<file path="src/rtl/mem_arb_pkg.sv">
// Shared constants and helpers for the two-port memory arbiter.
// Holds the FSM state encoding, requester port indices, the width of
// the optional timeout counter and the round-robin pick function.
package mem_arb_pkg;

  // FSM state encoding (plain constants so legacy tools can read them).
  localparam logic [1:0] IDLE  = 2'd0;
  localparam logic [1:0] BUSY0 = 2'd1;
  localparam logic [1:0] BUSY1 = 2'd2;

  // Requester port indices; also the value driven onto the mux select.
  localparam logic PORT_FETCH = 1'b0;
  localparam logic PORT_DATA  = 1'b1;

  // Width of the BUSY wait counter used by the optional timeout.
  localparam int TMO_CNT_W = 8;

  // Result of one arbitration decision taken in IDLE.
  typedef struct packed {
    logic valid;  // at least one port is requesting
    logic port;   // winning port index
  } arb_pick_t;

  // Round-robin pick: a lone requester always wins; when both request,
  // the port that was not granted last time wins.
  function automatic arb_pick_t rr_pick(input logic req0,
                                        input logic req1,
                                        input logic last_grant);
    arb_pick_t pick;
    pick.valid = req0 | req1;
    if (req0 && req1) begin
      pick.port = ~last_grant;
    end else if (req1) begin
      pick.port = PORT_DATA;
    end else begin
      pick.port = PORT_FETCH;
    end
    return pick;
  endfunction

endpackage : mem_arb_pkg

</file>
<file path="src/rtl/mux2to1_32bit.sv">
// 32-bit 2:1 multiplexer used to steer the requester address onto the
// shared memory bus. sel_i = 0 selects in0_i, sel_i = 1 selects in1_i.
module mux2to1_32bit (
  input  logic [31:0] in0_i,
  input  logic [31:0] in1_i,
  input  logic        sel_i,
  output logic [31:0] out_o
);

  assign out_o = sel_i ? in1_i : in0_i;

endmodule : mux2to1_32bit

</file>
<file path="src/rtl/mem_port_arbiter.sv">
// Round-robin arbiter sharing one 32-bit memory port between instruction
// fetch (port 0) and data load/store (port 1). An IDLE/BUSY0/BUSY1 FSM
// picks a requester, drives the address mux select, and returns a
// one-cycle ack with read data when the memory completes the access.
//
// Optional feature: define MEM_PORT_TIMEOUT_EN to abort a BUSY access
// after TIMEOUT_CYCLES cycles without mem_ready; the abort is reported
// as an ack with err=1 and rdata=0. Without the macro err is tied low
// and BUSY waits for mem_ready indefinitely.
module mem_port_arbiter
  import mem_arb_pkg::*;
#(
  parameter int unsigned TIMEOUT_CYCLES = 16
) (
  input  logic        clk,
  input  logic        reset_n,
  // Port 0: instruction fetch
  input  logic        req0,
  input  logic [31:0] addr0,
  // Port 1: data load/store
  input  logic        req1,
  input  logic [31:0] addr1,
  input  logic [31:0] wdata1,
  input  logic        we1,
  // Requester responses
  output logic        ack0,
  output logic        ack1,
  output logic [31:0] rdata,
  output logic        err,
  // Memory bus
  output logic        mem_req,
  output logic [31:0] mem_addr,
  output logic [31:0] mem_wdata,
  output logic        mem_we,
  input  logic        mem_ready,
  input  logic [31:0] mem_rdata
);

  // Elaboration-time guard: the wait counter can only reach 255.
  if (TIMEOUT_CYCLES < 1 || TIMEOUT_CYCLES > (1 << TMO_CNT_W) - 1) begin : g_bad_timeout_cycles
    $error("mem_port_arbiter: TIMEOUT_CYCLES must be in 1..255");
  end

  logic [1:0] state_q, state_d;
  logic       sel_q, sel_d;
  logic       last_grant_q, last_grant_d;

  arb_pick_t  pick;
  logic       in_busy0;
  logic       in_busy1;
  logic       busy;
  logic       timeout;
  logic       done;

  assign in_busy0 = (state_q == BUSY0);
  assign in_busy1 = (state_q == BUSY1);
  assign busy     = in_busy0 | in_busy1;

  // A BUSY access ends when memory completes it or the timeout fires.
  assign done     = busy & (mem_ready | timeout);

  // Arbitration decision, only acted upon in IDLE.
  always_comb begin
    pick = rr_pick(req0, req1, last_grant_q);
  end

  // Next-state logic for the FSM, the mux select and the round-robin pointer.
  always_comb begin
    // NOTE: every always_comb output gets a default first so no path leaves it unassigned, which would infer a latch.
    state_d      = state_q;
    sel_d        = sel_q;
    last_grant_d = last_grant_q;
    case (state_q)
      IDLE: begin
        if (pick.valid) begin
          state_d      = (pick.port == PORT_DATA) ? BUSY1 : BUSY0;
          sel_d        = pick.port;
          last_grant_d = pick.port;
        end
      end
      BUSY0, BUSY1: begin
        if (done) begin
          state_d = IDLE;
        end
      end
      default: begin
        state_d = IDLE;
      end
    endcase
  end

  // FSM state registers; reset makes port 0 the first winner.
  always_ff @(posedge clk or negedge reset_n) begin
    if (!reset_n) begin
      state_q      <= IDLE;
      sel_q        <= PORT_FETCH;
      last_grant_q <= PORT_DATA;
    end else begin
      // NOTE: sequential state uses non-blocking assignments so every register samples pre-edge values.
      state_q      <= state_d;
      sel_q        <= sel_d;
      last_grant_q <= last_grant_d;
    end
  end

`ifdef MEM_PORT_TIMEOUT_EN
  localparam logic [TMO_CNT_W-1:0] TMO_LAST = TMO_CNT_W'(TIMEOUT_CYCLES - 1);

  logic [TMO_CNT_W-1:0] wait_cnt_q, wait_cnt_d;

  // Wait counter: held at zero in IDLE so it starts cleared on BUSY entry,
  // then counts BUSY cycles that end without mem_ready.
  always_comb begin
    wait_cnt_d = wait_cnt_q;
    if (!busy) begin
      wait_cnt_d = '0;
    end else if (!mem_ready && !timeout) begin
      wait_cnt_d = wait_cnt_q + 1'b1;
    end
  end

  // Wait counter register.
  always_ff @(posedge clk or negedge reset_n) begin
    if (!reset_n) begin
      wait_cnt_q <= '0;
    end else begin
      wait_cnt_q <= wait_cnt_d;
    end
  end

  // Abort on the last allowed cycle unless memory completes in that cycle.
  assign timeout = busy & ~mem_ready & (wait_cnt_q == TMO_LAST);
  assign err     = timeout;
`else
  assign timeout = 1'b0;
  assign err     = 1'b0;
`endif

  // Address steering onto the memory bus through the shared 32-bit mux.
  mux2to1_32bit u_addr_mux (
    .in0_i (addr0),
    .in1_i (addr1),
    .sel_i (sel_q),
    .out_o (mem_addr)
  );

  // Memory bus controls: only the data port ever writes.
  assign mem_req   = busy;
  assign mem_we    = we1 & in_busy1;
  assign mem_wdata = in_busy1 ? wdata1 : 32'd0;

  // Requester responses: acks pulse in the completing cycle; read data
  // passes through only on a real completion, never on an abort.
  assign ack0  = in_busy0 & done;
  assign ack1  = in_busy1 & done;
  assign rdata = (done && mem_ready) ? mem_rdata : 32'd0;

endmodule : mem_port_arbiter

</file>
<file path="config.mk">
export PLATFORM = asap7
export DESIGN_NAME = mem_port_arbiter
export DESIGN_NICKNAME = d
export VERILOG_FILES = /design/src/rtl/mem_arb_pkg.sv /design/src/rtl/mux2to1_32bit.sv /design/src/rtl/mem_port_arbiter.sv
export SDC_FILE = /design/constraint.sdc
export NUM_CORES = 1
export LEC_CHECK = 0
export ABC_AREA = 1
export CELL_PAD_IN_SITES_DETAIL_PLACEMENT = 1
export CELL_PAD_IN_SITES_GLOBAL_PLACEMENT = 1
export CORE_UTILIZATION = 47
export CORNER = TC
export DETAILED_ROUTE_END_ITERATION = 12
export DONT_BUFFER_PORTS = 1
export PLACE_DENSITY_LB_ADDON = 0.1
export SYNTH_ARGS = -nofsm -noshare
export SYNTH_HDL_FRONTEND = slang
export SYNTH_HIERARCHICAL = 1
export SYNTH_MINIMUM_KEEP_SIZE = 0
export SYNTH_SLANG_ARGS = --single-unit
</file>
<file path="constraint.sdc">
# times in ps, capacitances in fF
create_clock -name clk -period 370 [get_ports clk]
set_input_delay 0 -clock clk [delete_from_list [all_inputs] [get_ports clk]]
set_output_delay 0 -clock clk [all_outputs]
set_load 2 [all_outputs]
</file>
After elaboration in Yosys (flattened, before gate mapping)
Index checks and enable logic that the tools add are counted.
{"block": "word_totals", "ff_bits": 4, "in_bits": 134, "out_inout_bits": 101, "elab_cells": 29}
{"block": "op_classes", "n_eq_ne": 4, "muxes": 9, "n_bitwise": 7, "n_reduce_logical": 6}
{"operator": "$mux 32", "count": 3}
{"operator": "$mux 2", "count": 3}
{"operator": "$and 1x1->1", "count": 4}
{"operator": "$ne 2x2->1 const B", "count": 2}
{"operator": "$pmux 2 s2", "count": 1}
{"operator": "$reduce_and 2->1", "count": 2}
{"operator": "$eq 2x1->1 const B", "count": 1}
{"operator": "$eq 2x2->1 const B", "count": 1}
{"operator": "$logic_and 1x1->1", "count": 2}
{"operator": "$logic_not 2->1", "count": 1}
{"operator": "$mux 1", "count": 2}
{"operator": "$or 1x1->1", "count": 2}
{"operator": "$reduce_or 2->1", "count": 1}
{"operator": "$not 1->1", "count": 1}

Logic depth before layout (Yosys ltp)
{"block": "logic_depth", "word_depth": 5, "ltp_mapped": 6, "depth_no_buf": 5}

Modules after synthesis
The synthesis kept the hierarchy.
{"module": "mem_port_arbiter", "instances": 1, "cells_per_inst": 109, "area_per_inst_um2": 14.420, "seq_area_each_um2": 1.516}
{"module": "mux2to1_32bit", "instances": 1, "cells_per_inst": 104, "area_per_inst_um2": 13.574, "seq_area_each_um2": 0.000}

Least setup slack after synthesis
OpenSTA, ideal clock, no wires.
{"block": "synth_timing", "kind": "register to register", "start": "register state_q[0]", "end": "register state_q[0]", "setup_ps": 23.3, "arrival_ps": 160.5, "t_required_ps": 346.7, "slack_ps": 186.2, "stages_incl_launch_ff": 6, "cell_sequence": "DFFASRHQNx1 -> BUFx3 -> AND2x2 -> NAND2x1 -> OAI21x1 -> OAI21x1"}
{"block": "synth_between", "elab_chain_cells": 5, "elab_cells_between_ends": 10, "classes_between": "4 x eq/ne; 1 x mux; 2 x bitwise; 3 x reduce/logical"}
{"element": "start: declaration", "line": "mem_port_arbiter.sv:44", "source": "logic [1:0] state_q, state_d;"}
{"element": "start signal: assignment", "line": "mem_port_arbiter.sv:100", "source": "state_q <= state_d;"}
{"element": "$eq 2x1->1 or $eq 2x2->1 (tied branches)", "line": "mem_port_arbiter.sv:55, mem_port_arbiter.sv:73, mem_port_arbiter.sv:56"}
{"element": "$or 1x1->1", "line": "mem_port_arbiter.sv:57", "source": "assign busy = in_busy0 | in_busy1;"}
{"element": "$and 1x1->1", "line": "mem_port_arbiter.sv:60", "source": "assign done = busy & (mem_ready | timeout);"}
{"element": "$ne 2x2->1 (no source line)"}
{"element": "$reduce_and 2->1 (no source line)"}
Several ways; a longest one is shown, not always the timed one.
A chain may end at the register's enable or synchronous reset.

Worst setup path in the final report
{"block": "layout_timing", "start": "register sel_q", "end": "output mem_addr[30]"}
{"block": "layout_between", "elab_chain_cells": 1}
{"element": "start: declaration", "line": "mem_port_arbiter.sv:45", "source": "logic sel_q, sel_d;"}
{"element": "start signal: assignment", "line": "mem_port_arbiter.sv:101", "source": "sel_q <= sel_d;"}
{"element": "$mux 32", "line": "mux2to1_32bit.sv:10", "source": "assign out_o = sel_i ? in1_i : in0_i;"}
{"element": "end: declaration", "line": "mem_port_arbiter.sv:32", "source": "output logic [31:0] mem_addr,"}
Every way passes these cells.

==> flow_results.org <==
** Pwr
- Power per cell area :: 17200 nW/um2
- Maximum vdd drop :: 0.00397 V
- Static leakage power :: 21.1 nW

** Routing
- Number of vias per cell :: 7.08
- Remaining design rule violation count :: 0
- Average detailed-routed wire length per instance :: 2.79 um
- Wirelength, routed :: 742 um
- Vias :: 1883
- The first detailed-routing pass ran for 2 iterations.
- The detail route stage leaves a number of antenna-violating nets equal to 0.
- DR iter-0 viols :: 23

** Global route
- The via count of the first global-routing pass came to 2020.
- Entering global routing, the biggest net connects 38 pins.
- Overflow left after global routing :: 0
- Total global-route track usage :: 9.00%
- The first global-routing pass estimated 1100 um of wire.

** Clocking
- CTS built an H-tree with a depth of 1.
- Post-cts resize count :: 0
- CTS hold repair buffers :: 10
- Number of sinks handled by clock tree synthesis :: 4
- Number of buffers inserted to repair setup after CTS :: 0
- Clock tree from TritonCTS :: built
- CTS buffer count :: 3
- The cell sitting at the root of the clock tree is a BUFx2_ASAP7_75t_R.
- Counting along the longest clock path gives a buffer depth of 2.
- Clock insertion delay at the later pin of the skew report :: 34 ps
- After clock tree synthesis, the clock-pin slew on the worst setup and hold paths is 9 ps.

** Critical path
- Startpoint of the worst setup timing path :: sel_q$_DFFE_PN0P_
- Reg-to-reg critical path startpoint :: state_q[0]$_DFFE_PN0P_
- Capturing element of the worst setup path :: mem_addr[30]
- R2R cell count :: 7
- Critical path arrival :: 253 ps
- The endpoint identified for the worst register-to-register timing path is state_q[0]$_DFFE_PN0P_.
- Critical Path End Type :: output port
- The worst setup path is launched from a register.
- Required @ worst endpoint :: 370 ps
- Worst Path Class, Setup :: register to output port
- Along the worst path, the maximum fanout reaches 32.
- The worst register-to-register path has a setup slack of 118 ps.

** Synth
- Synth async-reset ratio :: 100%
- Most frequent cell after synthesis :: NAND2x2_ASAP7_75t_R
- Synth cell count leaders :: NAND2x2_ASAP7_75t_R, NAND2x1_ASAP7_75t_R, AND3x1_ASAP7_75t_R
- In the synthesized netlist the dominant register cell turns out to be DFFASRHQNx1_ASAP7_75t_R.
- The mapped netlist covers 28.0 um2.
- Cell variety after synth :: 21
- Synthesis handed over a netlist of 213 instances.
- Synth top area share :: 31.3%
- FF+latch count, synth :: 4
- In the post-synthesis netlist, the biggest area contributors are NAND2x2_ASAP7_75t_R, AND3x4_ASAP7_75t_R, NAND2x1_ASAP7_75t_R, AND3x1_ASAP7_75t_R, BUFx12f_ASAP7_75t_R.
- During synthesis, Yosys emitted a total of 33 warnings.
- Syn_area_per_cell :: 0.131 um2
- NAND2x2_ASAP7_75t_R takes more of the synthesized area than any other cell.
- Summing the sequential cell areas from Yosys gives 5.42% of the chip area.

** Floorplan
- Row count :: 28
- Area of the placeable core :: 58.0 um2
- Die ar. :: 94.4 um2
- Horizontal die dimension :: 9.72 um
- For this design the top-level I/O count stands at 235.
- Once the floorplan was initialized, standard cells occupied 48.3% of the core.
- Measured along the y axis, the die boundary spans 9.72 um.

** Finish
- Number of antenna diodes :: 0
- Fraction of layout cells with a size suffix above 1 :: 52.9%
- The area growth from synthesis to layout is -0.731%.
- Counting the fill cells in the layout gives 378.
- Final Net Count :: 346
- The finished layout holds 266 standard cells, fillers aside.
- Final standard cell utilization of the core :: 47.9%

** Run
- Across the run, the number of max-cap violations was 0.

** Timing
- Min Tclk post-route :: 253 ps
- Between clock sinks in the finished design, the worst skew comes to 1.16 ps.
- Final Cycle Share :: 68.2%
- Unrepaired setup endpoints after global routing :: false
- Final sum of negative setup slack :: 0 ps
- Setup violations remaining at the end of the flow were counted as 0.
- Worst-case headroom to the max-slew limit :: 62.9%
- At the pin with the least slew margin, the transition time is 119 ps.
- Maximum clock frequency :: 3960 MHz
- The max-slew violation count is 0.
- Number of hold violations in the final report :: 0

** Place
- Number of port buffers :: 0
- Summed over all nets, the half-perimeter wirelength after detailed placement is 649 um.
- Placed cell count :: 252
- Routability-driven placement finished with a final weighted congestion of 0.639.

** Worst hold path
- In this run the worst hold path is classified as input port to register.

** Outcome
- Status :: finished clean
worst max-delay path, cell delays in order (launching register included):
cell,delay (ps)
DFFASRHQNx1_ASAP7_75t_R,66
INVx2_ASAP7_75t_R,29
BUFx3_ASAP7_75t_R,68
NAND2x1_ASAP7_75t_R,28
NAND2x2_ASAP7_75t_R,22
power breakdown:
part / internal [mW] / switching, mW / total [mW]
Combinational: 0.140 / 0.296 / 0.436
Sequential: 0.0220 / 0.00772 / 0.0297
Clock: 0.00813 / 0.00473 / 0.0129
worst min-delay path by stage:
stage	endpoint	cells after the start	start
6_report	sel_q$_DFFE_PN0P_	3	req1
5_1_grt	sel_q$_DFFE_PN0P_	3	req1
4_1_cts	sel_q$_DFFE_PN0P_	3	req0
3_5_place_dp	last_grant_q$_DFFE_PN1P_	0	reset_n
3_3_place_gp	last_grant_q$_DFFE_PN1P_	0	reset_n
2_1_floorplan	last_grant_q$_DFFE_PN1P_	0	reset_n
area by class of cell:
type	count	area, um2	area share (%)
clock buffers	3	0.219	0.787
flip-flops and latches	4	1.52	5.46
well taps	56	1.63	5.88
tie cells	5	0.219	0.787
multi-input cells	178	22.7	81.7
inverters	7	0.525	1.89
repair buffers	13	0.977	3.52
metrics by stage:
| step | worst slack (ps) | cell area, um2 | power, mW | hold slack (ps) |
|---|---|---|---|---|
| 2_1_floorplan | 186 | 28.1 | 0.535 | -26.7 |
| 3_3_place_gp | 154 | 26.8 | 0.455 | -25.9 |
| 3_5_place_dp | 147 | 26.8 | 0.462 | -25.9 |
| 4_1_cts | 116 | 27.7 | 0.484 | 0.112 |
| 5_1_grt | 109 | 27.8 | 0.499 | 2.30 |
| 6_report | 117 | 27.8 | 0.479 | 2.36 |
registers in the layout, indices dropped and copies added (netlist names):
name,count
sel_q,1
state_q,2
last_grant_q,1
cells by family after synthesis:
logic type / share of synthesized area, %
compound gates: 2.45
other cells: 0.313
simple gates: 78.0
xor+xnor: 0.625
flops: 5.42
buf+inv: 13.2
per-layer routing:
metal | wire length [um] | vias up | global-route usage (%)
M7 | 0 | - | 0
M6 | 0 | 0 | 0
M5 | 113 | 0 | 7.65
M4 | 145 | 123 | 8.98
M3 | 275 | 270 | 14.4
M2 | 207 | 820 | 14.4
M1 | - | 670 | -
cells in the final DEF (no fill, tap or decap):
cell	n
AND2x2_ASAP7_75t_R	1
NAND2x1_ASAP7_75t_R	40
NOR2x1_ASAP7_75t_R	1
OA21x2_ASAP7_75t_R	1
BUFx3_ASAP7_75t_R	2
OR3x1_ASAP7_75t_R	2
INVx1_ASAP7_75t_R	3
AND3x1_ASAP7_75t_R	38
INVx4_ASAP7_75t_R	1
TIELOx1_ASAP7_75t_R	1
BUFx2_ASAP7_75t_R	14
INVx11_ASAP7_75t_R	1
OAI21x1_ASAP7_75t_R	5
TIEHIx1_ASAP7_75t_R	4
NAND2x2_ASAP7_75t_R	60
XNOR2x1_ASAP7_75t_R	1
INVx2_ASAP7_75t_R	2
AND3x4_ASAP7_75t_R	29
DFFASRHQNx1_ASAP7_75t_R	4
Power figures use the tool's default switching activity.
